===== src/rtl/tow_scorer.sv =====
// Tug-of-war game controller: consumes latched push flags, moves the rope marker,
// re-arms the latch with a clr hold window, and latches the winner until reset.
module tow_scorer #(
    parameter int unsigned HALF        = 3,
    parameter int unsigned HOLD_CYCLES = 4,
    parameter int unsigned CNT_W       = 8
) (
    input  logic                clk_i,
    input  logic                rst_i,
    input  logic                push_i,
    input  logic                right_i,
    input  logic                tie_i,
    output logic                clr_o,
    output logic [2*HALF:0]     leds_o,
    output logic                ready_o,
    output logic                win_l_o,
    output logic                win_r_o,
    output logic [CNT_W-1:0]    moves_o
);

    localparam int unsigned LED_W = 2 * HALF + 1;
    localparam int unsigned POS_W = (LED_W > 1) ? $clog2(LED_W) : 1;
    localparam int unsigned HC_W  = (HOLD_CYCLES > 1) ? $clog2(HOLD_CYCLES) : 1;

    localparam logic [POS_W-1:0] POS_MAX   = POS_W'(2 * HALF);
    localparam logic [POS_W-1:0] POS_CTR   = POS_W'(HALF);
    localparam logic [HC_W-1:0]  HOLD_LAST = HC_W'(HOLD_CYCLES - 1);

    typedef enum logic [1:0] {
        ST_READY = 2'd0,
        ST_CLEAR = 2'd1,
        ST_WIN   = 2'd2
    } state_t;

    state_t             state_q, state_d;
    logic [POS_W-1:0]   pos_q, pos_d;
    logic [HC_W-1:0]    hold_q, hold_d;
    logic               clr_q, clr_d;
    logic               win_l_q, win_l_d;
    logic               win_r_q, win_r_d;
    logic [CNT_W-1:0]   moves_q, moves_d;

    always_comb begin
        state_d = state_q;
        pos_d   = pos_q;
        hold_d  = hold_q;
        clr_d   = clr_q;
        win_l_d = win_l_q;
        win_r_d = win_r_q;
        moves_d = moves_q;

        case (state_q)
            ST_READY: begin
                if (push_i) begin
                    // tie outranks right; a left move is the fall-through case
                    if (tie_i) begin
                        pos_d = pos_q;
                    end else if (right_i) begin
                        pos_d = pos_q + POS_W'(1);
                    end else begin
                        pos_d = pos_q - POS_W'(1);
                    end
                    if (moves_q != '1) begin
                        moves_d = moves_q + CNT_W'(1);
                    end
                    clr_d  = 1'b1;
                    hold_d = '0;
                    if (pos_d == POS_MAX) begin
                        state_d = ST_WIN;
                        win_r_d = 1'b1;
                    end else if (pos_d == '0) begin
                        state_d = ST_WIN;
                        win_l_d = 1'b1;
                    end else begin
                        state_d = ST_CLEAR;
                    end
                end
            end
            ST_CLEAR: begin
                if (hold_q == HOLD_LAST) begin
                    state_d = ST_READY;
                    clr_d   = 1'b0;
                    hold_d  = '0;
                end else begin
                    hold_d = hold_q + HC_W'(1);
                end
            end
            ST_WIN: begin
                clr_d = 1'b1;
            end
            default: begin
                state_d = ST_READY;
                clr_d   = 1'b0;
                hold_d  = '0;
            end
        endcase
    end

    always_ff @(posedge clk_i) begin
        if (rst_i) begin
            state_q <= ST_READY;
            pos_q   <= POS_CTR;
            hold_q  <= '0;
            clr_q   <= 1'b0;
            win_l_q <= 1'b0;
            win_r_q <= 1'b0;
            moves_q <= '0;
        end else begin
            state_q <= state_d;
            pos_q   <= pos_d;
            hold_q  <= hold_d;
            clr_q   <= clr_d;
            win_l_q <= win_l_d;
            win_r_q <= win_r_d;
            moves_q <= moves_d;
        end
    end

    assign leds_o  = LED_W'(1) << pos_q;
    assign ready_o = (state_q == ST_READY);
    assign clr_o   = clr_q;
    assign win_l_o = win_l_q;
    assign win_r_o = win_r_q;
    assign moves_o = moves_q;

endmodule


===== config.mk =====
export PLATFORM = ihp-sg13g2
export DESIGN_NAME = tow_scorer
export DESIGN_NICKNAME = d
export VERILOG_FILES = /design/src/rtl/tow_scorer.sv
export SDC_FILE = /design/constraint.sdc
export NUM_CORES = 1
export LEC_CHECK = 0
export BUFFER_PORTS_ARGS = -buffer_cell sg13g2_buf_2
export CAP_MARGIN = 10
export CORE_MARGIN = 25
export CORE_UTILIZATION = 35
export CTS_CLUSTER_SIZE = 8
export DETAILED_ROUTE_END_ITERATION = 12
export PLACE_DENSITY = 0.53
export SETUP_SLACK_MARGIN = 0.2
export SYNTH_ARGS = -nofsm -noshare
export SYNTH_HDL_FRONTEND = slang
export SYNTH_SLANG_ARGS = --single-unit

===== constraint.sdc =====
create_clock -name clk_i -period 1.4 [get_ports clk_i]
set_input_delay 0.14 -clock clk_i [delete_from_list [all_inputs] [get_ports clk_i]]
set_output_delay 0.14 -clock clk_i [all_outputs]
set_load 0.05 [all_outputs]

==> flow_metrics.tcl, run 1 <==
set metrics [dict create \
    tightest_slew_ns 0.261 \
    via_per_inst 5.39 \
    htree_num_levels 2 \
    dr.first_iter.drc_count 34 \
    r2r_setup_slack_ns 0.40 \
    multi_input_area_um2 956 \
    required_ns 1.26 \
    path_class "reg -> out" \
    min_from "rst_i" \
    pwr_density_cell_nw_per_um2 484 \
    period_share 0.772 \
    max-slew-margin-rel 0.896 \
    setup_viol 0 \
    drt-pass1-iter-count 4 \
    ys_seq_area_frac 0.447 \
    antennaDiodeCount 0 \
    crit_arrival_ns 0.94 \
    yosys_warnings 1 \
    max_stage_delay_ns 0.28 \
    hold_path_depth 2 \
    drive_above_1_share 0.199 \
    clock_path_buffers 2 \
    status "completed" \
    area.sequential_um2 882 \
    nFillCells 341 \
    holdWs_ns 0.101 \
    top_usage_layer "Metal2" \
    crit_family "buffers and inverters" \
    synth_area_per_cell_um2 14.8 \
    max_freq_mhz 926 \
    drc 0 \
    portBuffers 23 \
    wl_mm 3.73 \
    core_um2 5340 \
    io_pins 24 \
    skew_ns 0.00711 \
    critPathMaxFanout 8 \
    place_area_um2 2290 \
    die_w_um 125 \
    cts_buffers 5 \
    antenna_found_initial 0 \
    insertion_delay_ns 0.19 \
    wire_per_inst_um 20.6 \
    startpoint "pos_q[2]" \
    tritoncts "done" \
    p_leak_nw 192 \
    syn_inst 133 \
    start_util 0.369 \
    vias 975 \
    cts-root-buf "buf_4" \
    clock-sinks 18 \
    holdBufCountCts 0 \
    grt_max_degree 9 \
    rr_worst_depth 5 \
    critPathCaptureType "primary output" \
    fin_area_um2 2380 \
    crit_top_cell "buf_2" \
    synth_area_leaders "dfrbpq_1 (45%), a21oi_1 (6.4%), nor2_1 (5.5%)" \
    die_h_um 125 \
    grt_pass1_wl_mm 6.20 \
    rsz0062_at_grt "false" \
    min_path_type "in -> reg" \
    dr_wl_metal3_mm 1.53 \
    globalplace.congestion 0.476 \
    use_metal4 0 \
    grt_pass1_vias 1063 \
    wl_metal2_mm 2.18 \
    ys_ff_latch 18 \
    wl_metal4_um 15 \
    synth.distinct_cells 25 \
    dp_hpwl_mm 2.97 \
    syn_area_um2 1970 \
    cp-start-kind "flop" \
    whs_endpoint "pos_q[2]" \
    maxCapViolCount 0 \
    crit_chain "buf_2, inv_1, nor3_1, buf_2" \
    area.growth.synth_to_final_pct 20.8 \
    slew_viol_final 0 \
    overflow 0 \
    final_nets 186 \
    irDropWorstVdd_v 0.00440 \
    post-route-util 0.446 \
    drv_fanout 0 \
    row_count 19 \
    n_tap_cell 0 \
    r2r_end "moves_o[4]" \
    setup_ws_ns 0.320 \
    r2r_start "moves_o[0]" \
    slowest_stage "dfrbpq_1" \
    track_usage 0.0356 \
    setup_tns_ns 0 \
    finalCriticalPeriod_ns 1.08 \
    path_buf_inv 3 \
    dpl_worst_slack_ns 0.372 \
    clk_pin_slew_ns 0.04 \
    ant_nets 0 \
    synth_top_area_cell "dfrbpq_1" \
    finalHoldViolCount 0 \
    die-area_um2 15600 \
    grt_use_metal3 0.0556 \
    gr-usage-metal2 0.0908 \
    synth_top_area_frac 0.447 \
]
[layer usage]
layer / part of all wire / vias to the layer above
Metal1: - / 542
Metal2: 0.59 / 429
Metal3: 0.41 / 4
Metal4: 0.0040 / 0
Metal5: 0 / -
[worst max path at each step]
stage	slack, ns	end	cells after the start
5_1_grt	0.23	leds_o[6]	4
3_3_place_gp	0.38	moves_o[4]	6
2_1_floorplan	0.21	moves_o[4]	4
6_report	0.32	leds_o[4]	4
3_5_place_dp	0.37	moves_o[4]	6
4_1_cts	0.27	leds_o[3]	4
[where the power goes]
part | internal, mW | switching [mW]
Clock | 0.136 | 0.125
Combinational | 0.0558 | 0.105
Sequential | 0.716 | 0.0156
Total | 0.907 | 0.245
[through the flow]
stage	instances	total power, mW
3_5_place_dp	174	0.897
6_report	181	1.15
2_1_floorplan	150	0.858
3_3_place_gp	174	0.895
4_1_cts	181	1.16
5_1_grt	181	1.21
[Yosys cell counts]
cell type  number
a21o_1          1
a21oi_1        14
a22oi_1         2
and2_1          3
buf_1           5
buf_8           2
dfrbpq_1       18
inv_1          10
mux2_1          1
nand2_1         3
nand2b_1        7
nand3_1         7
nand3b_1        1
nand4_1         2
nor2_1         15
nor2b_1         4
nor2b_2         2
nor3_1         12
nor3_2          2
nor4_1          2
o21ai_1         9
or3_1           3
or4_1           1
tiehi           1
xnor2_1         6
[cell families after synthesis]
group           after synthesis  share of synthesized area
compound gates               26                      0.123
xor+xnor                      6                     0.0442
buf+inv                      17                     0.0699
flops                        18                      0.447
mux                           1                    0.00920
other cells                   1                    0.00368
simple gates                 64                      0.303
[worst reg2reg max path: stages (launching register included)]
cell      delay (ns)
dfrbpq_1        0.22
nor2b_2         0.13
nand4_1         0.11
buf_1           0.15
nor3_2          0.11
mux2_1          0.17
[placed cells by master, fill, tap and decap left out]
cell type  count
tiehi         18
nand4_1        2
and2_1         3
nand2b_1       7
a21oi_1       14
buf_4          6
or4_1          1
a22oi_1        2
nor3_2         3
inv_1         11
dfrbpq_1      18
inv_2          1
buf_2         23
nand3b_1       1
nand3_1        7
or3_1          3
buf_1          7
mux2_1         1
nor2b_1        4
xnor2_1        6
nor2_2         1
nor3_1        11
nor4_1         2
a21o_1         1
nand2_1        3
o21ai_1        9
nor2b_2        2
nor2_1        14
[layout make-up]
type | count | share of cell area
Timing Repair Buffer | 31 | 0.115
Sequential cell | 18 | 0.370
Tie cell | 18 | 0.0548
Multi-Input combinational cell | 97 | 0.401
Clock inverter | 2 | 0.00457
Clock buffer | 5 | 0.0305
Inverter | 10 | 0.0236
[sequential cells by signal, indices dropped and copies added (netlist names)]
| signal | count |
|---|---|
| clr_o | 1 |
| hold_q | 2 |
| moves_o | 8 |
| pos_q | 3 |
| state_q | 2 |
| win_l_o | 1 |
| win_r_o | 1 |
[repair_timing]
item	4_1_cts	5_1_grt
setup buffers	0	0
endpoints found under the hold margin	0	0
endpoints found under the setup margin	0	4
gates resized for setup	0	3
(Power assumes the default switching activity.)
==> run 2: changes to the inputs <==
- clock period: 1.4 -> 1.15 ns (I/O delays scaled with it)
==> flow_metrics.tcl, run 2 (synthesized netlist as in run 1, its figures left out) <==
set metrics [dict create \
    switching_share 0.211 \
    drv_fanout 0 \
    fin_area_um2 2790 \
    finalCriticalPeriod_ns 0.945 \
    drt-pass1-iter-count 4 \
    cts-root-buf "buf_4" \
    r2r_setup_slack_ns 0.20 \
    holdBufCountCts 0 \
    pwr-share-seq 0.604 \
    grt_pass1_vias 1016 \
    p_int_mw 1.17 \
    critPathMaxFanout 6 \
    grt_max_degree 9 \
    insertion_delay_ns 0.19 \
    area.growth.synth_to_final_pct 41.6 \
    status "completed" \
    min_from "rst_i" \
    pwr_density_cell_nw_per_um2 530 \
    wl_metal2_mm 2.65 \
    critPathCaptureType "flop" \
    setup_tns_ns 0 \
    mostFrequentLayoutCells "buf_2 (27), tiehi (18), buf_1 (17)" \
    row_count 19 \
    max-slew-margin-rel 0.932 \
    clk_pin_slew_ns 0.04 \
    drc 0 \
    globalplace.congestion 0.477 \
    largest_register_ffs 8 \
    wl_metal4_um 22 \
    max_freq_mhz 1060 \
    cts_buffers 5 \
    p_leak_nw 172 \
    grt_pass1_wl_mm 6.13 \
    drive_above_1_share 0.348 \
    wl_mm 4.29 \
    antennaDiodeCount 0 \
    p_switching_mw 0.313 \
    p_clk_frac 0.217 \
    r2r_start "moves_o[3]" \
    clock-sinks 18 \
    die-area_um2 15600 \
    slew_viol_final 0 \
    clock_path_buffers 2 \
    io_pins 24 \
    ant_nets 0 \
    finalHoldViolCount 0 \
    path_class "reg -> reg" \
    min_path_type "in -> reg" \
    die_h_um 125 \
    rr_worst_depth 5 \
    start_util 0.369 \
    overflow 0 \
    track_usage 0.0350 \
    whs_endpoint "pos_q[2]" \
    n_tap_cell 0 \
    cp-start-kind "flop" \
    maxCapViolCount 0 \
    final_nets 208 \
    hold_path_depth 2 \
    die_w_um 125 \
    r2r_end "moves_o[4]" \
    tritoncts "done" \
    portBuffers 23 \
    crit_arrival_ns 1.02 \
    layout_commonest_cell "buf_2" \
    dr.first_iter.drc_count 45 \
    irDropWorstVdd_v 0.00463 \
    tightest_slew_ns 0.172 \
    htree_num_levels 2 \
    setup_viol 0 \
    period_share 0.822 \
    vias 1060 \
    nFillCells 324 \
    dp_hpwl_mm 3.01 \
    required_ns 1.22 \
    core_um2 5340 \
    rsz0062_at_grt "true" \
    via_per_inst 5.20 \
    place_area_um2 2320 \
    wire_per_inst_um 21.0 \
    antenna_found_initial 0 \
    dr_wl_metal3_mm 1.61 \
    skew_ns 0.00511 \
    combPwrFrac 0.178 \
]
-- run 2: worst max path at each step --
stage | cells past startpoint | from | to | slack, ns
after floorplan | 3 | pos_q[1] | leds_o[2] | 0.05
after global placement | 6 | push_i | moves_o[4] | 0.16
after detailed placement | 6 | push_i | moves_o[4] | 0.15
after CTS | 4 | pos_q[1] | leds_o[0] | 0.20
after global routing | 5 | moves_o[3] | moves_o[4] | 0.14
final | 5 | moves_o[3] | moves_o[4] | 0.20
-- run 2: timing repair --
item	in CTS	in global routing
pin swaps	0	19
setup buffers	3	16
setup endpoints to repair	10	22
endpoints found under the hold margin	0	0
resized for setup	15	26
-- run 2: layout make-up --
class	count	area [um2]	share of cell area
timing repair buffer	53	588	0.211
tie	18	131	0.0468
clock buffer	6	79.8	0.0286
inverter	10	58.1	0.0208
multi-input combinational	97	1030	0.367
sequential	18	900	0.322
clock inverter	2	10.9	0.00390
-- run 2: power by group through the flow --
stage	logic, mW	clock network, mW	registers, mW
2_1_floorplan	0.138	0	0.911
3_5_place_dp	0.193	0	0.904
6_report	0.264	0.322	0.894
4_1_cts	0.215	0.334	0.894
3_3_place_gp	0.190	0	0.903
5_1_grt	0.285	0.367	0.896
-- run 2: per-stage QoR --
step | util | instances | setup slack, ns | hold WS, ns | power [mW]
after floorplan | - | 150 | 0.0525 | 0.242 | 1.05
after global placement | 0.435 | 177 | 0.159 | 0.277 | 1.09
after detailed placement | 0.435 | 177 | 0.147 | 0.287 | 1.10
after CTS | 0.470 | 188 | 0.201 | 0.0886 | 1.44
after global routing | 0.523 | 204 | 0.139 | 0.0942 | 1.55
final | 0.523 | 204 | 0.205 | 0.0909 | 1.48
-- run 2: metal layers --
metal,vias to the layer above,share of wire,global-route usage
Metal1,588,-,-
Metal2,466,0.62,0.0925
Metal3,6,0.38,0.0522
Metal4,0,0.0051,0
Metal5,-,0,0
-- run 2: critical path: stages (launching register included) --
cell and delay, ns:
dfrbpq_2 0.21, nand3_1 0.17, nor3_2 0.15, buf_2 0.13, nor3_2 0.05, mux2_1 0.13
==> run 3: changes to the inputs <==
- ABC_AREA: not set -> 1
- PLACE_DENSITY: 0.53 -> 0.54
- clock period: 1.15 -> 0.9 ns (I/O delays scaled with it)
==> flow_metrics.tcl, run 3 <==
set metrics [dict create \
    slew_viol_final 0 \
    wire_per_inst_um 19.2 \
    synth_area_leaders "dfrbpq_1 (48%), a21oi_1 (7.9%), nand2_1 (6.3%)" \
    rsz0062_at_grt "true" \
    ys.flop_type "dfrbpq_1" \
    wl_metal4_um 97 \
    layout_commonest_cell "buf_1" \
    start_util 0.377 \
    max_freq_mhz 951 \
    dpl.cell_count 201 \
    final_nets 245 \
    yosysMostFrequentCell "dfrbpq_1" \
    wl_metal2_mm 2.80 \
    row_count 18 \
    path_class "reg -> reg" \
    fin_cells 240 \
    crit_top_cell "buf_1" \
    core_um2 4870 \
    area.sequential_um2 898 \
    n_tap_cell 0 \
    slowest_stage "dfrbpq_2" \
    crit_arrival_ns 1.11 \
    ys_seq_area_frac 0.480 \
    htree_num_levels 2 \
    synth_common_cells "dfrbpq_1 (18), a21oi_1 (16), nand2_1 (16)" \
    ant_nets 0 \
    multi_input_area_um2 987 \
    grt_pass1_wl_mm 7.01 \
    setup_ws_ns -0.151 \
    antennaDiodeCount 0 \
    hold_path_depth 2 \
    cts_buffers 5 \
    dr.first_iter.drc_count 79 \
    skew_ns 0.00332 \
    synth_area_per_cell_um2 14.3 \
    irDropWorstVdd_v 0.00889 \
    r2r_start "moves_o[1]" \
    syn_inst 128 \
    p_leak_nw 125 \
    vias 1164 \
    die_h_um 122 \
    r2r_end "moves_o[5]" \
    dp_hpwl_mm 3.04 \
    whs_endpoint "moves_o[4]" \
    required_ns 0.96 \
    finalCriticalPeriod_ns 1.05 \
    max-slew-margin-rel 0.943 \
    rr_worst_depth 10 \
    nFillCells 235 \
    tritoncts "done" \
    cp-start-kind "flop" \
    insertion_delay_ns 0.18 \
    portBuffers 23 \
    dpl_worst_slack_ns -0.117 \
    setup_viol 13 \
    globalplace.congestion 0.533 \
    period_share 1.17 \
    clk_pin_slew_ns 0.04 \
    overflow 0 \
    max_stage_delay_ns 0.19 \
    setup_tns_ns -1.22 \
    pwr_density_cell_nw_per_um2 789 \
    status "finished with violations" \
    drv_fanout 0 \
    synth_top_area_frac 0.480 \
    startpoint "moves_o[1]" \
    drc 0 \
    die_w_um 122 \
    min_from "rst_i" \
    tightest_slew_ns 0.144 \
    clock-sinks 18 \
    io_pins 24 \
    antenna_found_initial 0 \
    min_path_type "in -> reg" \
    ys_ff_latch 18 \
    largest_register_ffs 8 \
    grt_pass1_vias 1183 \
    r2r_setup_slack_ns -0.15 \
    wl_mm 4.60 \
    drt-pass1-iter-count 4 \
    dr_wl_metal3_mm 1.70 \
    finalHoldViolCount 0 \
    crit_chain "nand2_2, nor2b_2, nand3_1, buf_1, buf_1, buf_1, buf_1, xnor2_1, nand2_2, a21oi_2" \
    mostFrequentLayoutCells "buf_1 (46), buf_8 (24), tiehi (18)" \
    die-area_um2 15000 \
    yosys_warnings 1 \
    via_per_inst 4.85 \
    area.growth.synth_to_final_pct 84.0 \
    cts-root-buf "buf_4" \
    syn_area_um2 1840 \
    track_usage 0.0412 \
    path_buf_inv 4 \
    critPathMaxFanout 2 \
    maxCapViolCount 0 \
    synth.distinct_cells 17 \
    critPathCaptureType "flop" \
    crit_family "simple AND/OR/NAND/NOR gates" \
    violations "negative setup slack" \
    grt_max_degree 8 \
    routed.top_layer "Metal4" \
    clock_path_buffers 2 \
    drive_above_1_share 0.413 \
    synth_top_area_cell "dfrbpq_1" \
]
==> run 3: kinds of logic after synthesis <==
kind of cell,Yosys count,synth area share
AO/OA/AOI/OAI,24,0.119
AND/OR/NAND/NOR,60,0.277
XOR/XNOR,8,0.0632
flip-flops,18,0.480
buffers and inverters,17,0.0573
other,1,0.00395
==> run 3: worst register-to-register path, stage by stage (launching register included) <==
cell and delay [ns]:
dfrbpq_2 0.19, nand2_2 0.06, nor2b_2 0.05, nand3_1 0.12, buf_1 0.10, buf_1 0.06, buf_1 0.06, buf_1 0.07
xnor2_1 0.08, nand2_2 0.07, a21oi_2 0.07
==> run 3: final cells by class <==
type                       count  area share
sequential                    18       0.266
clock inverter                 2     0.00322
inverter                      15      0.0338
timing repair buffer          90       0.345
multi-input combinational     92       0.292
clock buffer                   5      0.0215
tie                           18      0.0387
==> run 3: how the worst max path moves through the flow <==
stage / end / slack (ns) / depth (start not counted)
finish: moves_o[5] / -0.15 / 10
detailed placement: moves_o[0] / -0.12 / 9
global route: moves_o[1] / -0.25 / 10
global placement: state_q[1] / -0.08 / 9
floorplan: moves_o[0] / -0.22 / 9
CTS: moves_o[0] / -0.13 / 9
==> run 3: repair_timing <==
item / CTS / global route
gates resized for setup: 66 / 21
hold buffers: 0 / 0
setup endpoints to repair: 32 / 31
gates cloned: 0 / 0
pin swaps: 16 / 17
setup buffers: 25 / 7
==> run 3: metal layers <==
metal / global-route usage / vias up
Metal1: - / 642
Metal5: 0 / -
Metal2: 0.115 / 501
Metal4: 0 / 0
Metal3: 0.0564 / 21
==> run 3: metrics by stage <==
stage | util | instance area, um2 | hold WS [ns] | total power [mW]
2_1_floorplan | - | 2060 | 0.143 | 1.67
3_3_place_gp | 0.516 | 2510 | 0.273 | 1.88
3_5_place_dp | 0.516 | 2510 | 0.272 | 1.89
4_1_cts | 0.651 | 3170 | 0.0754 | 2.59
5_1_grt | 0.694 | 3380 | 0.0801 | 2.80
6_report | 0.694 | 3380 | 0.0927 | 2.67
==> run 3: report_power, final <==
group | internal [mW] | switching (mW)
combinational | 0.513 | 0.515
sequential | 1.20 | 0.0433
clock | 0.211 | 0.186
